File: config.mk
export PLATFORM = ihp-sg13g2
export DESIGN_NAME = seg7_scan_ctrl
export DESIGN_NICKNAME = d
export VERILOG_FILES = /design/src/rtl/seg7_pkg.sv /design/src/rtl/seg7_hex_decode.sv /design/src/rtl/seg7_scan_ctrl.sv
export SDC_FILE = /design/constraint.sdc
export NUM_CORES = 1
export LEC_CHECK = 0
export BUFFER_PORTS_ARGS = -buffer_cell sg13g2_buf_2
export CAP_MARGIN = 5
export CORE_UTILIZATION = 55
export CTS_CLUSTER_SIZE = 7
export DETAILED_ROUTE_END_ITERATION = 7
export PLACE_DENSITY = 0.79
export SYNTH_ARGS = -nofsm -noshare
export SYNTH_HDL_FRONTEND = slang
export SYNTH_HIERARCHICAL = 1
export SYNTH_SLANG_ARGS = --single-unit
File: constraint.sdc
create_clock -name clk -period 4.1 [get_ports clk]
set_clock_uncertainty 0.2 [all_clocks]
set_input_delay 0.82 -clock clk [delete_from_list [all_inputs] [get_ports clk]]
set_output_delay 0.82 -clock clk [all_outputs]
set_load 0.01 [all_outputs]
File: src/rtl/seg7_pkg.sv
// Shared types, mode codes and hex-to-segment map for the 7-segment scan controller.
package seg7_pkg;

    typedef enum logic [1:0] {
        ST_IDLE  = 2'd0,
        ST_BLANK = 2'd1,
        ST_ON    = 2'd2
    } scan_state_e;

    localparam logic [1:0] MODE_A     = 2'd0;
    localparam logic [1:0] MODE_B     = 2'd1;
    localparam logic [1:0] MODE_SPLIT = 2'd2;
    localparam logic [1:0] MODE_ALT   = 2'd3;

    localparam int unsigned NUM_DIGITS = 8;

    // Active-low segments {g,f,e,d,c,b,a} for one hex nibble
    function automatic logic [6:0] hex2seg(input logic [3:0] nib);
        logic [6:0] seg;
        case (nib)
            4'h0: seg = 7'h40;
            4'h1: seg = 7'h79;
            4'h2: seg = 7'h24;
            4'h3: seg = 7'h30;
            4'h4: seg = 7'h19;
            4'h5: seg = 7'h12;
            4'h6: seg = 7'h02;
            4'h7: seg = 7'h78;
            4'h8: seg = 7'h00;
            4'h9: seg = 7'h10;
            4'hA: seg = 7'h08;
            4'hB: seg = 7'h03;
            4'hC: seg = 7'h46;
            4'hD: seg = 7'h21;
            4'hE: seg = 7'h06;
            default: seg = 7'h0E;
        endcase
        return seg;
    endfunction

endpackage

File: src/rtl/seg7_hex_decode.sv
// Combinational nibble to active-low segment decoder.
module seg7_hex_decode
    import seg7_pkg::*;
(
    input  logic [3:0] nibble,
    output logic [6:0] seg_c
);

    assign seg_c = hex2seg(nibble);

endmodule

File: src/rtl/seg7_scan_ctrl.sv
// Eight-digit multiplexed 7-segment scanner with per-frame source snapshot,
// blanking guard between digits, leading-zero suppression and A/B alternation.
module seg7_scan_ctrl
    import seg7_pkg::*;
#(
    parameter int unsigned ON_CYCLES    = 100000,
    parameter int unsigned BLANK_CYCLES = 500,
    parameter int unsigned ALT_FRAMES   = 64
) (
    input  logic        clk,
    input  logic        rstn,
    input  logic        i_en,
    input  logic [1:0]  i_mode,
    input  logic        i_lzb,
    input  logic [31:0] i_val_a,
    input  logic [31:0] i_val_b,
    input  logic [7:0]  i_dp,
    output logic [7:0]  o_an,
    output logic [6:0]  o_seg,
    output logic        o_dp,
    output logic        o_frame
);

    localparam int unsigned DWELL_MAX = (ON_CYCLES > BLANK_CYCLES) ? ON_CYCLES : BLANK_CYCLES;
    localparam int unsigned CNT_W     = $clog2(DWELL_MAX + 1);
    localparam int unsigned FCNT_W    = $clog2(ALT_FRAMES + 1);

    localparam logic [CNT_W-1:0]  ON_LAST    = CNT_W'(ON_CYCLES - 1);
    localparam logic [CNT_W-1:0]  BLANK_LAST = CNT_W'(BLANK_CYCLES - 1);
    localparam logic [FCNT_W-1:0] ALT_LAST   = FCNT_W'(ALT_FRAMES - 1);
    localparam logic [2:0]        LAST_IDX   = 3'(NUM_DIGITS - 1);

    scan_state_e        state;
    logic [2:0]         idx;
    logic [CNT_W-1:0]   cnt;
    logic [FCNT_W-1:0]  fcnt;
    logic               alt_b;
    logic [1:0]         mode_q;
    logic [63:0]        snap;

    logic [31:0]        word_c;
    logic [31:0]        upper_c;
    logic [3:0]         nibble_c;
    logic [6:0]         dig_seg_c;
    logic               blank_c;

    // Word currently on display, chosen from the frame snapshot
    always_comb begin
        word_c = snap[31:0];
        case (mode_q)
            MODE_B:     word_c = snap[63:32];
            MODE_SPLIT: word_c = {snap[47:32], snap[15:0]};
            MODE_ALT:   word_c = alt_b ? snap[63:32] : snap[31:0];
            default:    word_c = snap[31:0];
        endcase
    end

    // A digit is a leading zero when it and everything above it is zero
    always_comb begin
        upper_c  = word_c >> {idx, 2'b00};
        nibble_c = upper_c[3:0];
        blank_c  = i_lzb && (idx != 3'd0) && (upper_c == 32'd0);
    end

    seg7_hex_decode u_hex_decode (
        .nibble (nibble_c),
        .seg_c  (dig_seg_c)
    );

    always_ff @(posedge clk or negedge rstn) begin
        if (!rstn) begin
            state   <= ST_IDLE;
            idx     <= 3'd0;
            cnt     <= '0;
            fcnt    <= '0;
            alt_b   <= 1'b0;
            mode_q  <= MODE_A;
            snap    <= 64'd0;
            o_an    <= 8'hFF;
            o_seg   <= 7'h7F;
            o_dp    <= 1'b1;
            o_frame <= 1'b0;
        end else if (!i_en) begin
            state   <= ST_IDLE;
            idx     <= 3'd0;
            cnt     <= '0;
            fcnt    <= '0;
            alt_b   <= 1'b0;
            o_an    <= 8'hFF;
            o_seg   <= 7'h7F;
            o_dp    <= 1'b1;
            o_frame <= 1'b0;
        end else begin
            o_an    <= 8'hFF;
            o_seg   <= 7'h7F;
            o_dp    <= 1'b1;
            o_frame <= 1'b0;
            case (state)
                ST_IDLE: begin
                    snap   <= {i_val_b, i_val_a};
                    mode_q <= i_mode;
                    idx    <= 3'd0;
                    cnt    <= '0;
                    state  <= ST_BLANK;
                end
                ST_BLANK: begin
                    if (cnt == BLANK_LAST) begin
                        cnt   <= '0;
                        state <= ST_ON;
                    end else begin
                        cnt <= cnt + CNT_W'(1);
                    end
                end
                ST_ON: begin
                    o_an  <= ~(8'd1 << idx);
                    o_seg <= blank_c ? 7'h7F : dig_seg_c;
                    o_dp  <= ~i_dp[idx];
                    if (cnt == ON_LAST) begin
                        cnt   <= '0;
                        state <= ST_BLANK;
                        if (idx == LAST_IDX) begin
                            // Frame boundary: new snapshot, mode and alternation step
                            o_frame <= 1'b1;
                            idx     <= 3'd0;
                            snap    <= {i_val_b, i_val_a};
                            mode_q  <= i_mode;
                            if (i_mode != MODE_ALT) begin
                                fcnt  <= '0;
                                alt_b <= 1'b0;
                            end else if (mode_q == MODE_ALT) begin
                                if (fcnt == ALT_LAST) begin
                                    fcnt  <= '0;
                                    alt_b <= ~alt_b;
                                end else begin
                                    fcnt <= fcnt + FCNT_W'(1);
                                end
                            end
                        end else begin
                            idx <= idx + 3'd1;
                        end
                    end else begin
                        cnt <= cnt + CNT_W'(1);
                    end
                end
                default: state <= ST_IDLE;
            endcase
        end
    end

endmodule

File: ihp-sg13g2_excerpts/config.mk
# From ihp-sg13g2/config.mk (excerpt)
# The design's config.mk overrides what is set with ?=.
export DONT_USE_CELLS += \
sg13g2_lgcp_1 \
sg13g2_sighold \
sg13g2_slgcp_1 \
sg13g2_dfrbp_2
export IO_PLACER_V ?= Metal2
export IO_PLACER_H ?= Metal3
export CORE_MARGIN ?= 17.5
export PLACE_DENSITY ?= 0.65
export MIN_ROUTING_LAYER    ?= Metal2
export MAX_ROUTING_LAYER    ?= Metal5
File: ihp-sg13g2_excerpts/tech.lef
# From ihp-sg13g2/lef/sg13g2_tech.lef (excerpt)
LAYER Metal2
  TYPE ROUTING ;
  DIRECTION VERTICAL ;
  PITCH 0.48 ;
  WIDTH 0.20 ;
END Metal2
LAYER Metal3
  TYPE ROUTING ;
  DIRECTION HORIZONTAL ;
  PITCH 0.42 ;
  WIDTH 0.20 ;
END Metal3
LAYER Metal4
  TYPE ROUTING ;
  DIRECTION VERTICAL ;
  PITCH 0.48 ;
  WIDTH 0.20 ;
END Metal4
LAYER Metal5
  TYPE ROUTING ;
  DIRECTION HORIZONTAL ;
  PITCH 0.42 ;
  WIDTH 0.20 ;
END Metal5
# From ihp-sg13g2/lef/sg13g2_stdcell.lef (excerpt)
SITE CoreSite
  CLASS CORE ;
  SIZE 0.48 BY 3.78 ;
END CoreSite
File: ihp-sg13g2_excerpts/setRC.tcl
# From ihp-sg13g2/setRC.tcl (excerpt)
# Resistance in kohm and capacitance in pF, per um of wire. Final timing uses extracted values instead.
set_layer_rc -layer Metal2 -resistance 2.53519E-03 -capacitance 1.69121E-04
set_layer_rc -layer Metal3 -resistance 1.54329E-03 -capacitance 1.82832E-04
set_layer_rc -layer Metal4 -resistance 6.31424E-04 -capacitance 1.66454E-04
set_layer_rc -layer Metal5 -resistance 6.84051E-04 -capacitance 8.57431E-05
set_wire_rc -signal -resistance 2.07259E-03 -capacitance 1.73072E-04
set_wire_rc -clock -resistance 2.48603E-03 -capacitance 1.44812E-04
File: ihp-sg13g2_excerpts/cells.lib
/* Excerpt of the cell library that the flow read, with its values unchanged. It holds, for a
   selection of cell families, the type with the most instances after synthesis (run 1). It also
   covers part of the worst setup path after synthesis (run 1). Some of that path's arcs have their
   delay table, with only the index points near the path's slews and loads. Other cells, attributes
   and tables are omitted. */
/* ihp-sg13g2/lib/sg13g2_stdcell_typ_1p20V_25C.lib */
library (sg13g2_stdcell_typ_1p20V_25C) {
  delay_model : table_lookup;
  capacitive_load_unit (1,pf);
  leakage_power_unit : "1pW";
  time_unit : "1ns";
  voltage_unit : "1V";
  nom_temperature : 25;
  nom_voltage : 1.2;
  operating_conditions (sg13g2_stdcell_typ_1p20V_25C) {
    process : 1;
    temperature : 25;
    voltage : 1.2;
  }
  lu_table_template (TIMING_DELAY_7x7ds1) {
    variable_1 : input_net_transition;
    variable_2 : total_output_net_capacitance;
  }
  cell (sg13g2_buf_1) {
    area : 7.2576;
    pin (X) {
      direction : "output";
      function : "A";
      timing () {
        related_pin : "A";
        timing_sense : positive_unate;
        timing_type : combinational;
        cell_rise (TIMING_DELAY_7x7ds1) {
          index_1 ("0.0186, 0.0966, 0.174");
          index_2 ("0.001, 0.0234, 0.039");
          values ( \
            "0.0497009, 0.115315, 0.158891", \
            "0.0829743, 0.149228, 0.192875", \
            "0.103788, 0.170779, 0.214343" \
          );
        }
        cell_fall (TIMING_DELAY_7x7ds1) {
          index_1 ("0.0186, 0.0966, 0.174");
          index_2 ("0.001, 0.0234");
          values ( \
            "0.0526983, 0.107891", \
            "0.0854813, 0.142136", \
            "0.105421, 0.163464" \
          );
        }
      }
    }
    pin (A) {
      direction : "input";
      capacitance : 0.00226339;
    }
  }
  cell (sg13g2_dfrbpq_1) {
    area : 48.9888;
    cell_leakage_power : 510.516;
    pin (Q) {
      direction : "output";
      function : "IQ";
    }
    pin (CLK) {
      direction : "input";
      capacitance : 0.00276968;
    }
    pin (D) {
      direction : "input";
      capacitance : 0.00141962;
    }
    pin (RESET_B) {
      direction : "input";
      capacitance : 0.00508666;
    }
    ff (IQ,IQN) {
      clear : "RESET_B'";
      clocked_on : "CLK";
      next_state : "D";
    }
  }
  cell (sg13g2_mux2_1) {
    area : 18.144;
    cell_leakage_power : 246.339;
    pin (X) {
      direction : "output";
      function : "(!S*A0)+(S*A1)";
    }
    pin (A0) {
      direction : "input";
      capacitance : 0.00278055;
    }
    pin (A1) {
      direction : "input";
      capacitance : 0.00288461;
    }
    pin (S) {
      direction : "input";
      capacitance : 0.00505031;
    }
  }
  cell (sg13g2_nand3_1) {
    area : 9.072;
    pin (Y) {
      direction : "output";
      function : "!(A*B*C)";
      timing () {
        related_pin : "A";
        timing_sense : negative_unate;
        timing_type : combinational;
        cell_fall (TIMING_DELAY_7x7ds1) {
          index_1 ("0.0186, 0.0966, 0.174, 0.3294");
          index_2 ("0.001, 0.0234");
          values ( \
            "0.0439296, 0.180243", \
            "0.0694206, 0.217081", \
            "0.0856332, 0.252329", \
            "0.108146, 0.311207" \
          );
        }
      }
    }
    pin (A) {
      direction : "input";
      capacitance : 0.00287977;
    }
    pin (B) {
      direction : "input";
      capacitance : 0.00300949;
    }
    pin (C) {
      direction : "input";
      capacitance : 0.00297917;
    }
  }
  cell (sg13g2_nor2_1) {
    area : 7.2576;
    cell_leakage_power : 82.9235;
    pin (Y) {
      direction : "output";
      function : "!(A+B)";
    }
    pin (A) {
      direction : "input";
      capacitance : 0.00304068;
    }
    pin (B) {
      direction : "input";
      capacitance : 0.00291906;
    }
  }
  cell (sg13g2_nor2b_1) {
    area : 9.072;
    pin (Y) {
      direction : "output";
      function : "!(A+!B_N)";
      timing () {
        related_pin : "B_N";
        timing_sense : positive_unate;
        timing_type : combinational;
        cell_rise (TIMING_DELAY_7x7ds1) {
          index_1 ("0.0186, 0.0966, 0.174");
          index_2 ("0.001, 0.0234");
          values ( \
            "0.0718906, 0.203199", \
            "0.105429, 0.236985", \
            "0.126989, 0.258726" \
          );
        }
      }
    }
    pin (A) {
      direction : "input";
      capacitance : 0.00292348;
    }
    pin (B_N) {
      direction : "input";
      capacitance : 0.00226593;
    }
  }
  cell (sg13g2_nor4_2) {
    area : 21.7728;
    pin (Y) {
      direction : "output";
      function : "!(A+B+C+D)";
      timing () {
        related_pin : "A";
        timing_sense : negative_unate;
        timing_type : combinational;
        cell_fall (TIMING_DELAY_7x7ds1) {
          index_1 ("0.174, 0.3294");
          index_2 ("0.001, 0.0468");
          values ( \
            "0.0820734, 0.169756", \
            "0.110979, 0.227688" \
          );
        }
      }
    }
    pin (A) {
      direction : "input";
      capacitance : 0.00575888;
    }
    pin (B) {
      direction : "input";
      capacitance : 0.00571716;
    }
    pin (C) {
      direction : "input";
      capacitance : 0.00567206;
    }
    pin (D) {
      direction : "input";
      capacitance : 0.00553397;
    }
  }
  cell (sg13g2_o21ai_1) {
    area : 9.072;
    pin (Y) {
      direction : "output";
      function : "!((A1+A2)*B1)";
      timing () {
        related_pin : "A1";
        timing_sense : negative_unate;
        timing_type : combinational;
        cell_rise (TIMING_DELAY_7x7ds1) {
          index_1 ("0.0186, 0.0966");
          index_2 ("0.001, 0.0234");
          values ( \
            "0.0668415, 0.223627", \
            "0.0953483, 0.256032" \
          );
        }
      }
      timing () {
        related_pin : "A2";
        timing_sense : negative_unate;
        timing_type : combinational;
        cell_rise (TIMING_DELAY_7x7ds1) {
          index_1 ("0.0186, 0.0966");
          index_2 ("0.001, 0.0234, 0.039");
          values ( \
            "0.0584838, 0.216364, 0.323736", \
            "0.0878974, 0.251992, 0.359716" \
          );
        }
      }
    }
    pin (A1) {
      direction : "input";
      capacitance : 0.00337155;
    }
    pin (A2) {
      direction : "input";
      capacitance : 0.0033406;
    }
    pin (B1) {
      direction : "input";
      capacitance : 0.00320963;
    }
  }
}
Use of the excerpt's cells after synthesis (run 1)
Instances and area: dfrbpq_1 (count 113, area of all instances 5535.7 um^2); mux2_1 (count 83, area of all instances 1506.0 um^2); nor2_1 (count 42, area of all instances 304.8 um^2); o21ai_1 (count 40, area of all instances 362.9 um^2); buf_1 (count 20, area of all instances 145.2 um^2); nand3_1 (count 18, area of all instances 163.3 um^2); nor2b_1 (count 18, area of all instances 163.3 um^2); nor4_2 (count 3, area of all instances 65.3 um^2); types not in the excerpt (27) (count 338, area of all instances 3811.3 um^2); total (count 675, area of all instances 12057.7 um^2).

Cell delays on the worst setup path before layout (run 1)
No wires, ideal clock.

Kind: input to register. Arrival at the input port: 0.8200 ns.

Arc by arc: buf_1 (pins A to X, edges rise to rise, input slew 0.0000 ns, output load 0.0287 pF, arc delay 0.1221 ns, arrival at the output 0.9421 ns); nand3_1 (pins A to Y, edges rise to fall, input slew 0.1251 ns, output load 0.0022 pF, arc delay 0.0839 ns, arrival at the output 1.0260 ns); buf_1 (pins A to X, edges fall to fall, input slew 0.0623 ns, output load 0.0184 pF, arc delay 0.1144 ns, arrival at the output 1.1405 ns); o21ai_1 (pins A1 to Y, edges fall to rise, input slew 0.0656 ns, output load 0.0198 pF, arc delay 0.2174 ns, arrival at the output 1.3579 ns); nor4_2 (pins A to Y, edges rise to fall, input slew 0.2280 ns, output load 0.0062 pF, arc delay 0.1031 ns, arrival at the output 1.4610 ns); o21ai_1 (pins A2 to Y, edges fall to rise, input slew 0.0684 ns, output load 0.0023 pF, arc delay 0.0866 ns, arrival at the output 1.5476 ns); nor2b_1 (pins B_N to Y, edges rise to rise, input slew 0.0670 ns, output load 0.0014 pF, arc delay 0.0951 ns, arrival at the output 1.6427 ns).

Arrival: 1.6427 ns. Data required time: 3.7787 ns. Slack: 2.1360 ns.

==> flow_summary.html, run 1 <==
<table>
<tr><th>Metric</th><th>Value</th></tr>
<tr><th colspan="2">STA</th></tr>
<tr><td>Slew at the pin with the worst max-slew slack</td><td>between 400 and 500 ps</td></tr>
<tr><td>Number of max-fanout violations in the final report</td><td>1</td></tr>
<tr><td>Unrepaired setup endpoints after global routing</td><td>no</td></tr>
<tr><td>Number of hold violations in the final report</td><td>0</td></tr>
<tr><td>Slew Limit Headroom</td><td>83.5%</td></tr>
<tr><td>Final critical-path required period</td><td>about 2700 ps</td></tr>
<tr><td>Final count of negative-setup-slack endpoints</td><td>0</td></tr>
<tr><td>Final Cycle Share</td><td>around 67%</td></tr>
<tr><td>Summed negative setup slack over all endpoints</td><td>0 ps</td></tr>
<tr><td>Fmax</td><td>0.365 GHz</td></tr>
<tr><td>Count of pins over their slew limit</td><td>0</td></tr>
<tr><th colspan="2">Layout</th></tr>
<tr><td>Ratio of cells with drive above 1 in the final layout</td><td>approximately 18%</td></tr>
<tr><td>Diode insertion count for antenna repair</td><td>0</td></tr>
<tr><td>Number of nets at the end of the flow</td><td>917</td></tr>
<tr><td>Signed area change from the synthesized netlist to the final layout</td><td>19.0%</td></tr>
<tr><td>Utilization after layout</td><td>between 60% and 70%</td></tr>
<tr><th colspan="2">Synthesis</th></tr>
<tr><td>Fraction of post-synthesis cell area in the top cell type by area</td><td>45.9%</td></tr>
<tr><td>Synth warn</td><td>4</td></tr>
<tr><td>FF+latch count, synth</td><td>roughly 110</td></tr>
<tr><td>Primary FF master, synth</td><td>sg13g2_dfrbpq_1</td></tr>
<tr><td>Cells after Synth</td><td>675</td></tr>
<tr><td>Cell type with the largest total area after synthesis</td><td>sg13g2_dfrbpq_1</td></tr>
<tr><td>Commonest cells in the synthesized netlist</td><td>sg13g2_dfrbpq_1 (113), sg13g2_mux2_1 (83), sg13g2_nor2_1 (42)</td></tr>
<tr><td>Syn Nets</td><td>about 750</td></tr>
<tr><td>Cells taking the most area after synthesis</td><td>sg13g2_dfrbpq_1 (46%), sg13g2_mux2_1 (12%), sg13g2_mux4_1 (3.5%)</td></tr>
<tr><td>Sequential-to-total area share from yosys stat</td><td>45.9%</td></tr>
<tr><td>Synth cell types</td><td>35</td></tr>
<tr><td>Synthesized area</td><td>about 12000 sq um</td></tr>
<tr><td>Mean instance size in the synthesized netlist</td><td>approximately 18 sq um</td></tr>
<tr><td>Most repeated cell in the gate-level netlist after synthesis</td><td>sg13g2_dfrbpq_1</td></tr>
<tr><th colspan="2">Routing</th></tr>
<tr><td>Total via count in the routed design</td><td>5723</td></tr>
<tr><td>Initial drt markers</td><td>around 400</td></tr>
<tr><td>Total detailed-routing wirelength</td><td>between 20 and 25 mm</td></tr>
<tr><td>Number of iterations in the first detailed-routing pass</td><td>4</td></tr>
<tr><td>Number of nets still failing antenna checks after routing</td><td>0</td></tr>
<tr><td>Remaining DRCs</td><td>0</td></tr>
<tr><td>Drt via density</td><td>around 6.7</td></tr>
<tr><td>Routed length per instance</td><td>28.9 microns</td></tr>
<tr><th colspan="2">Global route</th></tr>
<tr><td>Global routing's busiest layer</td><td>Metal2</td></tr>
<tr><td>Metal2 Usage GRT</td><td>around a quarter</td></tr>
<tr><td>Maximum number of pins on one net before global-route repair</td><td>17</td></tr>
<tr><td>Remaining global-route overflow</td><td>0</td></tr>
<tr><td>Metal3 GRT Util</td><td>~15%</td></tr>
<tr><td>Number of antenna violations at the first check in global routing</td><td>0</td></tr>
<tr><td>GRT Util Overall</td><td>10.0%</td></tr>
<tr><td>Wire length of the first global-routing pass</td><td>roughly 39 mm</td></tr>
<tr><td>Fraction of Metal4 tracks used by global routing</td><td>less than 1%</td></tr>
<tr><td>Via count of the first global-routing pass</td><td>roughly 5800</td></tr>
<tr><th colspan="2">Worst hold path</th></tr>
<tr><td>End point of the most critical hold path</td><td>fcnt[6]$_DFFE_PN0P_</td></tr>
<tr><td>Worst hold path cell count</td><td>2</td></tr>
<tr><td>Hold path startpoint</td><td>fcnt[6]$_DFFE_PN0P_</td></tr>
<tr><td>Classification of the worst-slack hold path</td><td>reg2reg</td></tr>
<tr><th colspan="2">Clock network</th></tr>
<tr><td>Clock slew seen by the registers of the worst setup and hold paths</td><td>roughly 20 ps</td></tr>
<tr><td>CTS buffer count</td><td>between 40 and 50</td></tr>
<tr><td>Number of levels the H-tree was split into</td><td>5</td></tr>
<tr><td>TritonCTS sink count</td><td>~110</td></tr>
<tr><td>Maximum number of buffers from clock root to sink</td><td>3</td></tr>
<tr><td>Number of hold buffers added after cts</td><td>0</td></tr>
<tr><td>Total of cells resized after clock tree synthesis</td><td>0</td></tr>
<tr><td>Post-CTS setup-driven buffer insertion count</td><td>0</td></tr>
<tr><td>TritonCTS clock tree</td><td>built</td></tr>
<tr><td>Insertion delay of the later-clocked pin in the worst-skew pair</td><td>between 300 and 400 ps</td></tr>
<tr><td>CTS root buffer</td><td>sg13g2_buf_8</td></tr>
<tr><th colspan="2">Power</th></tr>
<tr><td>Worst vdd rail ir drop</td><td>3.78 mV</td></tr>
<tr><td>Static leakage</td><td>~530 nW</td></tr>
<tr><td>Pwr/cell area</td><td>256 nW/um^2</td></tr>
<tr><th colspan="2">Worst setup path</th></tr>
<tr><td>Critical R2R Launch</td><td>mode_q[0]$_DFFE_PN0P_</td></tr>
<tr><td>Worst setup SP type</td><td>register</td></tr>
<tr><td>Required time reported for the critical path endpoint</td><td>between 4000 and 5000 ps</td></tr>
<tr><td>Slowest stage delay, CP</td><td>between 300 and 400 ps</td></tr>
<tr><td>Capture point of the worst reg-to-reg path</td><td>o_seg[5]$_DFF_PN1_</td></tr>
<tr><td>Worst Setup End Kind</td><td>register</td></tr>
<tr><td>Largest driver fanout on the critical path</td><td>8</td></tr>
<tr><td>Cell type with the highest occurrence count on the critical path</td><td>sg13g2_buf_1</td></tr>
<tr><td>Crit-path cells</td><td>buf_1 &gt; buf_1 &gt; and2_2 &gt; buf_1 &gt; a22oi_1 &gt; and3_1 &gt; o21ai_1 &gt; nand2_1 &gt; o21ai_1 &gt; buf_1 &gt; nor2b_1 &gt; nand2_1 &gt; nand3_1 &gt; or2_1 &gt; a21oi_1</td></tr>
<tr><td>Critical path start-end classification</td><td>reg2reg</td></tr>
<tr><td>Crit. path cell count</td><td>15</td></tr>
<tr><td>CP Buf/Inv Count</td><td>4</td></tr>
<tr><td>Critical path data arrival time</td><td>approximately 2800 ps</td></tr>
<tr><td>Worst reg2reg setup slack</td><td>about 1400 ps</td></tr>
<tr><td>Family with the most delay on the worst path</td><td>simple AND/OR/NAND/NOR gates</td></tr>
<tr><td>Length in cells of the worst reg-to-reg path</td><td>15</td></tr>
<tr><td>Critical Path Slowest Stage Cell</td><td>sg13g2_o21ai_1</td></tr>
<tr><th colspan="2">Floorplanning</th></tr>
<tr><td>Die extent in y</td><td>about 180 microns</td></tr>
<tr><td>Placeable core region</td><td>around 21000 sq um</td></tr>
<tr><td>Die area</td><td>~34000 sq um</td></tr>
<tr><td>Die Wd</td><td>183 microns</td></tr>
<tr><td>Starting density of the core</td><td>between 50% and 60%</td></tr>
<tr><td>Tap Cells</td><td>0</td></tr>
<tr><td>Number of cell rows</td><td>38</td></tr>
<tr><td>I/O pin count</td><td>95</td></tr>
<tr><th colspan="2">Run status</th></tr>
<tr><td>Status</td><td>finished with violations</td></tr>
<tr><td>Violated checks</td><td>fanout limit</td></tr>
<tr><th colspan="2">Placed design</th></tr>
<tr><td>Sum of net half-perimeters after detailed placement</td><td>18.6 mm</td></tr>
<tr><td>Port-buffer cells</td><td>94</td></tr>
<tr><td>GP Congestion</td><td>roughly 0.51</td></tr>
<tr><th colspan="2">Flow run</th></tr>
<tr><td>Max cap viols</td><td>0</td></tr>
</table>
## kinds of logic (layout without fill, tap and decap cells)
| group | count (synthesis) | after routing | synth area share [%] |
|---|---|---|---|
| AND/OR/NAND/NOR | 247 | 247 | 19.2 |
| AO/OA/AOI/OAI | 122 | 122 | 10.3 |
| flip-flops | 113 | 113 | 45.9 |
| multiplexers | 94 | 94 | 16.0 |
| buffers and inverters | 85 | 262 | 6.97 |
| XOR/XNOR | 14 | 14 | 1.69 |
## area by class of cell
| type | count | area (sq um) |
|---|---|---|
| Clock buffer | 49 | 1500 |
| Timing Repair Buffer | 163 | 1360 |
| Inverter | 35 | 192 |
| Sequential cell | 113 | 5540 |
| Multi-Input combinational cell | 477 | 5680 |
| Clock inverter | 15 | 81.6 |
| Fill cell | 979 | 6810 |
## per-stage QoR
step	cells	setup slack [ps]	cell area [sq um]	hold WS (ps)	power, mW
final	852	1360	14400	86.9	3.67
after global routing	852	1190	14400	108	3.79
after CTS	852	1440	14400	83.3	3.67
after detailed placement	788	1460	12800	73.6	2.05
after global placement	788	1630	12800	68.6	2.03
after floorplan	675	2140	12100	53.7	1.95
## power by group
| group | switching, mW | internal (mW) |
|---|---|---|
| Combinational | 0.190 | 0.192 |
| Sequential | 0.0683 | 1.60 |
| Clock | 0.458 | 1.16 |
## how the worst max path moves through the flow
| stage | from | endpoint |
|---|---|---|
| 2_1_floorplan | i_en | alt_b$_DFFE_PN0P_ |
| 3_3_place_gp | mode_q[0]$_DFFE_PN0P_ | o_seg[3]$_DFF_PN1_ |
| 3_5_place_dp | mode_q[0]$_DFFE_PN0P_ | o_seg[1]$_DFF_PN1_ |
| 4_1_cts | mode_q[0]$_DFFE_PN0P_ | o_seg[5]$_DFF_PN1_ |
| 5_1_grt | mode_q[0]$_DFFE_PN0P_ | o_seg[5]$_DFF_PN1_ |
| 6_report | mode_q[0]$_DFFE_PN0P_ | o_seg[5]$_DFF_PN1_ |
## cell usage in the layout (no fill, tap or decap), types with 4 or more instances in the layout
| cell | instances |
|---|---|
| sg13g2_a21o_1 | 11 |
| sg13g2_a21oi_1 | 41 |
| sg13g2_a221oi_1 | 10 |
| sg13g2_a22oi_1 | 20 |
| sg13g2_and2_1 | 16 |
| sg13g2_and3_1 | 7 |
| sg13g2_and4_1 | 5 |
| sg13g2_buf_1 | 68 |
| sg13g2_buf_16 | 16 |
| sg13g2_buf_2 | 95 |
| sg13g2_buf_8 | 33 |
| sg13g2_dfrbpq_1 | 113 |
| sg13g2_inv_1 | 49 |
| sg13g2_mux2_1 | 83 |
| sg13g2_mux4_1 | 11 |
| sg13g2_nand2_1 | 38 |
| sg13g2_nand2b_1 | 19 |
| sg13g2_nand3_1 | 18 |
| sg13g2_nand3b_1 | 13 |
| sg13g2_nand4_1 | 15 |
| sg13g2_nor2_1 | 42 |
| sg13g2_nor2b_1 | 18 |
| sg13g2_nor3_1 | 22 |
| sg13g2_nor4_1 | 12 |
| sg13g2_o21ai_1 | 40 |
| sg13g2_or2_1 | 12 |
| sg13g2_or4_1 | 4 |
| sg13g2_xnor2_1 | 12 |
## sequential cells by signal, summed over array words and instances, names as in the netlist
name,flops
mode_q,2
o_seg,7
alt_b,1
fcnt,7
o_frame,1
snap,64
idx,3
state,2
o_an,8
cnt,17
o_dp,1
## tightest hold or removal path, cell delays in order, from the launching register on
cell	delay [ps]
sg13g2_dfrbpq_1	180
sg13g2_o21ai_1	50
sg13g2_a21oi_1	30
## layer usage
layer	vias up	routed length (microns)	part of all wire (%)
Metal5	-	18	0.073
Metal4	7	1830	7.4
Metal3	262	10300	42
Metal2	2604	12400	50
Metal1	2850	-	-
No activity file was read; power rests on OpenSTA's default activity.
==> run 2: changes to the inputs <==
clock period = 2.55 ns   (was 4.1 ns; I/O delays follow)
==> flow_summary.html, run 2 (synthesis results as in run 1) <==
<table>
<tr><th>Metric</th><th>Value</th></tr>
<tr><th colspan="2">Global route</th></tr>
<tr><td>Remaining global-route overflow</td><td>0</td></tr>
<tr><td>Wire length of the first global-routing pass</td><td>approximately 39 mm</td></tr>
<tr><td>Via count of the first global-routing pass</td><td>just under 6000</td></tr>
<tr><td>GRT Util Overall</td><td>10.2%</td></tr>
<tr><td>Maximum number of pins on one net before global-route repair</td><td>17</td></tr>
<tr><td>Number of antenna violations at the first check in global routing</td><td>0</td></tr>
<tr><th colspan="2">Routing</th></tr>
<tr><td>Number of iterations in the first detailed-routing pass</td><td>4</td></tr>
<tr><td>Initial drt markers</td><td>around 430</td></tr>
<tr><td>Total detailed-routing wirelength</td><td>25.3 mm</td></tr>
<tr><td>Remaining DRCs</td><td>0</td></tr>
<tr><td>Routed length per instance</td><td>29.2 microns</td></tr>
<tr><td>Drt via density</td><td>approximately 6.7</td></tr>
<tr><td>Number of nets still failing antenna checks after routing</td><td>0</td></tr>
<tr><td>Total via count in the routed design</td><td>5829</td></tr>
<tr><th colspan="2">Clock network</th></tr>
<tr><td>CTS buffer count</td><td>between 40 and 50</td></tr>
<tr><td>TritonCTS sink count</td><td>between 100 and 150</td></tr>
<tr><td>Insertion delay of the later-clocked pin in the worst-skew pair</td><td>380 ps</td></tr>
<tr><td>Clock slew seen by the registers of the worst setup and hold paths</td><td>20 ps</td></tr>
<tr><td>TritonCTS clock tree</td><td>built</td></tr>
<tr><td>CTS root buffer</td><td>sg13g2_buf_8</td></tr>
<tr><td>Maximum number of buffers from clock root to sink</td><td>3</td></tr>
<tr><td>Number of levels the H-tree was split into</td><td>5</td></tr>
<tr><th colspan="2">Layout</th></tr>
<tr><td>Largest registers</td><td>snap (64), cnt (17), o_an (8)</td></tr>
<tr><td>Commonest non-fill, non-tap cell in the layout</td><td>sg13g2_dfrbpq_1</td></tr>
<tr><td>Register name with the most flops</td><td>snap</td></tr>
<tr><td>Number of flip-flops under the largest register name</td><td>64</td></tr>
<tr><td>Ratio of cells with drive above 1 in the final layout</td><td>18.7%</td></tr>
<tr><td>Utilization after layout</td><td>68.5%</td></tr>
<tr><td>Number of nets at the end of the flow</td><td>a little over 900</td></tr>
<tr><td>Final non-filler cell total</td><td>just under 900</td></tr>
<tr><td>Diode insertion count for antenna repair</td><td>0</td></tr>
<tr><td>Signed area change from the synthesized netlist to the final layout</td><td>20.2%</td></tr>
<tr><td>Non-Filler Cell Area, Final</td><td>between 10000 and 15000 sq um</td></tr>
<tr><td>Most used cells in the layout excluding fill and tap cells</td><td>sg13g2_dfrbpq_1 (113), sg13g2_buf_2 (103), sg13g2_mux2_1 (83)</td></tr>
<tr><td>Layout filler cell count</td><td>slightly below 1000</td></tr>
<tr><th colspan="2">Worst hold path</th></tr>
<tr><td>Classification of the worst-slack hold path</td><td>reg2reg</td></tr>
<tr><th colspan="2">Worst setup path</th></tr>
<tr><td>Critical path data arrival time</td><td>roughly 2400 ps</td></tr>
<tr><td>Worst reg2reg setup slack</td><td>approximately 220 ps</td></tr>
<tr><td>Worst Setup End Kind</td><td>register</td></tr>
<tr><td>Critical path start-end classification</td><td>reg2reg</td></tr>
<tr><td>Required time reported for the critical path endpoint</td><td>2570 ps</td></tr>
<tr><td>Critical Path Slowest Stage Cell</td><td>sg13g2_dfrbpq_1</td></tr>
<tr><td>Critical Path Source</td><td>mode_q[0]$_DFFE_PN0P_</td></tr>
<tr><td>Length in cells of the worst reg-to-reg path</td><td>16</td></tr>
<tr><td>Crit-path cells</td><td>buf_1 &gt; buf_1 &gt; nand3b_1 &gt; a21o_1 &gt; a22oi_1 &gt; or2_1 &gt; nand2_1 &gt; nor2_1 &gt; a21oi_1 &gt; inv_2 &gt; buf_2 &gt; nand2b_1 &gt; and2_1 &gt; a221oi_1 &gt; or2_1 &gt; a21oi_1</td></tr>
<tr><td>Slowest stage delay, CP</td><td>between 200 and 250 ps</td></tr>
<tr><td>Critical R2R Launch</td><td>mode_q[0]$_DFFE_PN0P_</td></tr>
<tr><td>Capture point of the worst reg-to-reg path</td><td>o_seg[3]$_DFF_PN1_</td></tr>
<tr><td>Family with the most delay on the worst path</td><td>simple AND/OR/NAND/NOR gates</td></tr>
<tr><td>Worst setup SP type</td><td>register</td></tr>
<tr><td>Critical Path Sink</td><td>o_seg[3]$_DFF_PN1_</td></tr>
<tr><td>Largest driver fanout on the critical path</td><td>8</td></tr>
<tr><td>Crit. path cell count</td><td>16</td></tr>
<tr><td>CP Buf/Inv Count</td><td>4</td></tr>
<tr><th colspan="2">STA</th></tr>
<tr><td>Final critical-path required period</td><td>2330 ps</td></tr>
<tr><td>Slew Limit Headroom</td><td>between 80% and 90%</td></tr>
<tr><td>Slew at the pin with the worst max-slew slack</td><td>390 ps</td></tr>
<tr><td>Number of hold violations in the final report</td><td>0</td></tr>
<tr><td>Fmax</td><td>around 0.43 GHz</td></tr>
<tr><td>Final Cycle Share</td><td>91.4%</td></tr>
<tr><td>Final count of negative-setup-slack endpoints</td><td>0</td></tr>
<tr><td>Number of max-fanout violations in the final report</td><td>1</td></tr>
<tr><td>Count of pins over their slew limit</td><td>0</td></tr>
<tr><th colspan="2">Placed design</th></tr>
<tr><td>GP Congestion</td><td>0.504</td></tr>
<tr><td>Placed standard-cell area</td><td>roughly 13000 sq um</td></tr>
<tr><td>Port-buffer cells</td><td>94</td></tr>
<tr><td>Placed cell count</td><td>about 800</td></tr>
<tr><td>Sum of net half-perimeters after detailed placement</td><td>18.7 mm</td></tr>
<tr><th colspan="2">Run status</th></tr>
<tr><td>Status</td><td>finished with violations</td></tr>
<tr><td>Violated checks</td><td>fanout limit</td></tr>
<tr><th colspan="2">Floorplanning</th></tr>
<tr><td>Number of cell rows</td><td>38</td></tr>
<tr><td>Tap Cells</td><td>0</td></tr>
<tr><td>Placeable core region</td><td>around 21000 sq um</td></tr>
<tr><td>Starting density of the core</td><td>between 50% and 60%</td></tr>
<tr><td>Die extent in y</td><td>between 150 and 200 microns</td></tr>
<tr><td>I/O pin count</td><td>95</td></tr>
<tr><td>Die area</td><td>33500 sq um</td></tr>
<tr><td>Die Wd</td><td>between 150 and 200 microns</td></tr>
<tr><th colspan="2">Power</th></tr>
<tr><td>Switching power as a share of total power</td><td>19.6%</td></tr>
<tr><td>Internal cell power</td><td>around 4.8 mW</td></tr>
<tr><td>Static leakage</td><td>~530 nW</td></tr>
<tr><td>Share of power burned in registers</td><td>a little under half</td></tr>
<tr><td>Worst vdd rail ir drop</td><td>7.86 mV</td></tr>
<tr><td>Pwr/cell area</td><td>around 400 nW/um^2</td></tr>
<tr><td>Power dissipated by switching net loads</td><td>~1.2 mW</td></tr>
<tr><td>Share of total power in combinational logic</td><td>between 10% and 20%</td></tr>
<tr><td>Clk network pwr share</td><td>44.0%</td></tr>
<tr><th colspan="2">Flow run</th></tr>
<tr><td>Max cap viols</td><td>0</td></tr>
</table>
run 2: layout make-up:
| type | instances | area [sq um] | share of cell area (%) |
|---|---|---|---|
| multi-input combinational | 477 | 5690 | 39.2 |
| timing repair buffer | 178 | 1500 | 10.3 |
| inverter | 35 | 194 | 1.34 |
| sequential | 113 | 5540 | 38.2 |
| clock inverter | 15 | 81.6 | 0.563 |
| clock buffer | 49 | 1500 | 10.4 |
run 2: worst min-delay path, cell delays in order, from the launching register on:
cell and delay, ps:
sg13g2_dfrbpq_1 180, sg13g2_o21ai_1 50, sg13g2_a21oi_1 30
run 2: through the flow:
stage | hold slack, ps | setup WS [ps] | power [mW] | TNS (ps)
2_1_floorplan | 53.7 | 614 | 3.14 | 0
3_3_place_gp | 70.5 | 334 | 3.28 | 0
3_5_place_dp | 81.9 | 224 | 3.30 | 0
4_1_cts | 90.1 | 170 | 5.93 | 0
5_1_grt | 64.8 | -10.6 | 6.13 | -10.6
6_report | 95.6 | 219 | 5.93 | 0
run 2: routing by layer:
layer | GRT usage [%] | vias up | wire (microns)
Metal2 | 26.4 | 2636 | 12900
Metal1 | - | 2876 | -
Metal3 | 15.1 | 306 | 10500
Metal5 | 0 | - | 108
Metal4 | 0.710 | 11 | 1800
run 2: worst min path at each step:
| stage | startpoint | endpoint | depth (start not counted) |
|---|---|---|---|
| floorplan | fcnt[6]$_DFFE_PN0P_ | fcnt[6]$_DFFE_PN0P_ | 2 |
| global placement | fcnt[6]$_DFFE_PN0P_ | fcnt[6]$_DFFE_PN0P_ | 2 |
| detailed placement | fcnt[6]$_DFFE_PN0P_ | fcnt[6]$_DFFE_PN0P_ | 2 |
| CTS | fcnt[6]$_DFFE_PN0P_ | fcnt[6]$_DFFE_PN0P_ | 2 |
| global route | i_val_a[28] | snap[28]$_DFFE_PN0P_ | 2 |
| finish | fcnt[6]$_DFFE_PN0P_ | fcnt[6]$_DFFE_PN0P_ | 2 |
run 2: repair_timing:
action                                  in CTS  in global routing
resized for setup                            0                  4
setup buffers                                0                  5
hold buffers                                 0                  0
endpoints found under the setup margin       0                  5
hold endpoints to repair                     0                  0
run 2: power groups by stage:
stage          combinational [mW]  clock (mW)  sequential [mW]
2_1_floorplan               0.494           0             2.64
3_3_place_gp                0.581           0             2.69
3_5_place_dp                0.604           0             2.70
4_1_cts                     0.615        2.63             2.69
5_1_grt                     0.690        2.73             2.70
6_report                    0.634        2.61             2.69
==> run 3: changes to the inputs <==
RECOVER_POWER = 25   (was default)
SYNTH_HIERARCHICAL = default   (was 1)
==> flow_summary.html, run 3 <==
<table>
<tr><th>Metric</th><th>Value</th></tr>
<tr><th colspan="2">Global route</th></tr>
<tr><td>Maximum number of pins on one net before global-route repair</td><td>17</td></tr>
<tr><td>Number of antenna violations at the first check in global routing</td><td>0</td></tr>
<tr><td>GRT Util Overall</td><td>around 10%</td></tr>
<tr><td>Remaining global-route overflow</td><td>0</td></tr>
<tr><td>Wire length of the first global-routing pass</td><td>40.3 mm</td></tr>
<tr><td>Via count of the first global-routing pass</td><td>approximately 6000</td></tr>
<tr><th colspan="2">Synthesis</th></tr>
<tr><td>FF+latch count, synth</td><td>approximately 110</td></tr>
<tr><td>Mean instance size in the synthesized netlist</td><td>roughly 18 sq um</td></tr>
<tr><td>Cells after Synth</td><td>around 700</td></tr>
<tr><td>Commonest cells in the synthesized netlist</td><td>sg13g2_dfrbpq_1 (113), sg13g2_mux2_1 (78), sg13g2_nor2_1 (50)</td></tr>
<tr><td>Syn Nets</td><td>between 700 and 800</td></tr>
<tr><td>Sequential-to-total area share from yosys stat</td><td>approximately 45%</td></tr>
<tr><td>Primary FF master, synth</td><td>sg13g2_dfrbpq_1</td></tr>
<tr><td>Fraction of post-synthesis cell area in the top cell type by area</td><td>45.3%</td></tr>
<tr><td>Synthesized area</td><td>12200 sq um</td></tr>
<tr><td>Synth warn</td><td>1</td></tr>
<tr><td>Synth cell types</td><td>37</td></tr>
<tr><td>Cell type with the largest total area after synthesis</td><td>sg13g2_dfrbpq_1</td></tr>
<tr><td>Cells taking the most area after synthesis</td><td>sg13g2_dfrbpq_1 (45%), sg13g2_mux2_1 (12%), sg13g2_mux4_1 (3.4%)</td></tr>
<tr><td>Most repeated cell in the gate-level netlist after synthesis</td><td>sg13g2_dfrbpq_1</td></tr>
<tr><th colspan="2">Run status</th></tr>
<tr><td>Status</td><td>finished with violations</td></tr>
<tr><td>Violated checks</td><td>fanout limit</td></tr>
<tr><th colspan="2">Routing</th></tr>
<tr><td>Routed length per instance</td><td>~30 microns</td></tr>
<tr><td>Drt via density</td><td>a little under 7</td></tr>
<tr><td>Initial drt markers</td><td>slightly above 500</td></tr>
<tr><td>Total detailed-routing wirelength</td><td>between 20 and 30 mm</td></tr>
<tr><td>Total via count in the routed design</td><td>about 5800</td></tr>
<tr><td>Routed wl Metal3</td><td>11.2 mm</td></tr>
<tr><td>Number of iterations in the first detailed-routing pass</td><td>5</td></tr>
<tr><td>Number of nets still failing antenna checks after routing</td><td>0</td></tr>
<tr><td>Metal2 routed wirelength after detailed routing</td><td>~13 mm</td></tr>
<tr><td>Remaining DRCs</td><td>0</td></tr>
<tr><td>Detailed-routed wire length on Metal4</td><td>about 1.4 mm</td></tr>
<tr><th colspan="2">Flow run</th></tr>
<tr><td>Max cap viols</td><td>0</td></tr>
<tr><th colspan="2">Power</th></tr>
<tr><td>Worst vdd rail ir drop</td><td>around 14 mV</td></tr>
<tr><td>Share of total power in combinational logic</td><td>between 10 and 15%</td></tr>
<tr><td>Pwr/cell area</td><td>approximately 410 nW/um^2</td></tr>
<tr><td>Switching power as a share of total power</td><td>between 10% and 20%</td></tr>
<tr><td>Internal cell power</td><td>roughly 4.8 mW</td></tr>
<tr><td>Clk network pwr share</td><td>~44%</td></tr>
<tr><td>Share of power burned in registers</td><td>44.9%</td></tr>
<tr><td>Static leakage</td><td>582 nW</td></tr>
<tr><td>Power dissipated by switching net loads</td><td>1.17 mW</td></tr>
<tr><th colspan="2">STA</th></tr>
<tr><td>Final worst hold slack</td><td>slightly below 80 ps</td></tr>
<tr><td>Slew Limit Headroom</td><td>86.9%</td></tr>
<tr><td>Summed negative setup slack over all endpoints</td><td>0 ps</td></tr>
<tr><td>Final Cycle Share</td><td>slightly below 90%</td></tr>
<tr><td>Slew at the pin with the worst max-slew slack</td><td>about 330 ps</td></tr>
<tr><td>Final critical-path required period</td><td>between 2000 and 2500 ps</td></tr>
<tr><td>Count of pins over their slew limit</td><td>0</td></tr>
<tr><td>Unrepaired setup endpoints after global routing</td><td>no</td></tr>
<tr><td>Fmax</td><td>between 0.4 and 0.5 GHz</td></tr>
<tr><td>Final setup slack of the worst path</td><td>roughly 280 ps</td></tr>
<tr><td>Number of hold violations in the final report</td><td>0</td></tr>
<tr><td>Number of max-fanout violations in the final report</td><td>1</td></tr>
<tr><td>Final count of negative-setup-slack endpoints</td><td>0</td></tr>
<tr><th colspan="2">Worst setup path</th></tr>
<tr><td>Worst Setup End Kind</td><td>register</td></tr>
<tr><td>Critical path start-end classification</td><td>reg2reg</td></tr>
<tr><td>Worst setup SP type</td><td>register</td></tr>
<tr><td>Required time reported for the critical path endpoint</td><td>between 2000 and 3000 ps</td></tr>
<tr><td>Slowest stage delay, CP</td><td>roughly 330 ps</td></tr>
<tr><td>Length in cells of the worst reg-to-reg path</td><td>10</td></tr>
<tr><td>Crit. path cell count</td><td>10</td></tr>
<tr><td>Crit-path cells</td><td>buf_1 &gt; buf_1 &gt; nand3b_1 &gt; a21o_1 &gt; a22oi_1 &gt; mux4_1 &gt; inv_2 &gt; and3_1 &gt; a21o_2 &gt; a221oi_1</td></tr>
<tr><td>Family with the most delay on the worst path</td><td>compound AO/OA/AOI/OAI gates</td></tr>
<tr><td>Largest driver fanout on the critical path</td><td>8</td></tr>
<tr><td>Critical path data arrival time</td><td>2290 ps</td></tr>
<tr><td>CP Buf/Inv Count</td><td>3</td></tr>
<tr><td>Cell type with the highest occurrence count on the critical path</td><td>sg13g2_buf_1</td></tr>
<tr><td>Critical Path Slowest Stage Cell</td><td>sg13g2_mux4_1</td></tr>
<tr><th colspan="2">Floorplanning</th></tr>
<tr><td>I/O pin count</td><td>95</td></tr>
<tr><td>Placeable core region</td><td>approximately 22000 sq um</td></tr>
<tr><td>Tap Cells</td><td>0</td></tr>
<tr><td>Die area</td><td>33900 sq um</td></tr>
<tr><td>Die Wd</td><td>approximately 180 microns</td></tr>
<tr><td>Starting density of the core</td><td>a little under three fifths</td></tr>
<tr><td>Number of cell rows</td><td>39</td></tr>
<tr><td>Die extent in y</td><td>184 microns</td></tr>
<tr><th colspan="2">Layout</th></tr>
<tr><td>Diode insertion count for antenna repair</td><td>0</td></tr>
<tr><td>Number of nets at the end of the flow</td><td>921</td></tr>
<tr><td>Largest registers</td><td>snap (64), cnt (17), o_an (8)</td></tr>
<tr><td>Commonest non-fill, non-tap cell in the layout</td><td>sg13g2_dfrbpq_1</td></tr>
<tr><td>Final non-filler cell total</td><td>around 860</td></tr>
<tr><td>Signed area change from the synthesized netlist to the final layout</td><td>17.7%</td></tr>
<tr><td>Layout filler cell count</td><td>around 1000</td></tr>
<tr><td>Ratio of cells with drive above 1 in the final layout</td><td>18.5%</td></tr>
<tr><td>Most used cells in the layout excluding fill and tap cells</td><td>sg13g2_dfrbpq_1 (113), sg13g2_buf_2 (97), sg13g2_mux2_1 (78)</td></tr>
<tr><td>Register name with the most flops</td><td>snap</td></tr>
<tr><td>Number of flip-flops under the largest register name</td><td>64</td></tr>
<tr><th colspan="2">Clock network</th></tr>
<tr><td>TritonCTS clock tree</td><td>built</td></tr>
<tr><td>CTS root buffer</td><td>sg13g2_buf_8</td></tr>
<tr><td>Number of levels the H-tree was split into</td><td>5</td></tr>
<tr><td>Maximum number of buffers from clock root to sink</td><td>3</td></tr>
<tr><td>CTS buffer count</td><td>between 40 and 50</td></tr>
<tr><td>Number of hold buffers added after cts</td><td>0</td></tr>
<tr><td>TritonCTS sink count</td><td>113</td></tr>
<tr><td>Post-CTS setup-driven buffer insertion count</td><td>0</td></tr>
<tr><td>Total of cells resized after clock tree synthesis</td><td>0</td></tr>
<tr><td>Insertion delay of the later-clocked pin in the worst-skew pair</td><td>~370 ps</td></tr>
<tr><td>Clock slew seen by the registers of the worst setup and hold paths</td><td>roughly 30 ps</td></tr>
<tr><th colspan="2">Placed design</th></tr>
<tr><td>Sum of net half-perimeters after detailed placement</td><td>between 15 and 20 mm</td></tr>
<tr><td>Placed cell count</td><td>792</td></tr>
<tr><td>Port-buffer cells</td><td>94</td></tr>
<tr><td>GP Congestion</td><td>about 0.53</td></tr>
<tr><td>Placement-stage worst setup slack</td><td>approximately 380 ps</td></tr>
<tr><th colspan="2">Worst hold path</th></tr>
<tr><td>Classification of the worst-slack hold path</td><td>reg2reg</td></tr>
<tr><td>Worst hold path cell count</td><td>1</td></tr>
</table>
[run 3: cell types whose count changed in the layout (fill, tap and decap cells not counted), moves of 10 or more]
cell	previous run	this run
sg13g2_nor4_1	12	2
sg13g2_nand2_1	37	49
sg13g2_a21oi_1	41	28
sg13g2_nor3_1	22	10
[run 3: metal layers]
layer | vias to the layer above | track usage, % | part of all wire [%]
Metal5 | - | 0 | 0.19
Metal4 | 6 | 0.543 | 5.5
Metal3 | 248 | 15.7 | 44
Metal2 | 2656 | 26.1 | 51
Metal1 | 2853 | - | -
[run 3: final cells by class]
| class | count | area (sq um) | area share (%) |
|---|---|---|---|
| sequential | 113 | 5540 | 38.5 |
| inverter | 41 | 227 | 1.58 |
| multi-input combinational | 475 | 5670 | 39.4 |
| clock inverter | 15 | 81.6 | 0.567 |
| timing repair buffer | 163 | 1380 | 9.55 |
| clock buffer | 49 | 1500 | 10.4 |
[run 3: logic make-up (layout without fill, tap and decap cells)]
group                     count (synthesis)  after routing  share of synthesized area (%)
DFF                                     113            113                           45.3
and+or+nand+nor                         237            237                           17.8
xor gates and xnor gates                 15             15                           1.78
AOI/OAI and AO/OA                       134            134                           11.8
muxes                                    89             89                           15.0
buffers and inverters                    92            268                           8.33
[run 3: power groups by stage]
stage | clock [mW] | sequential [mW] | combinational, mW
final | 2.61 | 2.66 | 0.659
after global routing | 2.73 | 2.68 | 0.708
after CTS | 2.63 | 2.67 | 0.646
after detailed placement | 0 | 2.68 | 0.640
after global placement | 0 | 2.68 | 0.613
after floorplan | 0 | 2.64 | 0.525
[run 3: metrics by stage]
stage          cell area, sq um  total power, mW  utilization (%)
3_5_place_dp              12800             3.32             58.4
2_1_floorplan             12200             3.16                -
5_1_grt                   14400             6.12             65.6
3_3_place_gp              12800             3.29             58.4
4_1_cts                   14400             5.94             65.6
6_report                  14400             5.93             65.6
[run 3: final timing paths]
path	startpoint	endpoint	slack, ps
max	alt_b$_DFFE_PN0P_	o_seg[5]$_DFF_PN1_	280
min reg2reg	fcnt[6]$_DFFE_PN0P_	fcnt[6]$_DFFE_PN0P_	80
max in group asynchronous	rstn	snap[6]$_DFFE_PN0P_	1150
min in group asynchronous	rstn	snap[11]$_DFFE_PN0P_	300
max reg2reg	alt_b$_DFFE_PN0P_	o_seg[5]$_DFF_PN1_	280
min	fcnt[6]$_DFFE_PN0P_	fcnt[6]$_DFFE_PN0P_	80
[run 3: worst register-to-register path, stage delays in order, from the launching register on]
cell             delay [ps]
sg13g2_dfrbpq_1         260
sg13g2_buf_1            160
sg13g2_buf_1            170
sg13g2_nand3b_1         130
sg13g2_a21o_1           150
sg13g2_a22oi_1          120
sg13g2_mux4_1           330
sg13g2_inv_2            140
sg13g2_and3_1           120
sg13g2_a21o_2           180
sg13g2_a221oi_1         160
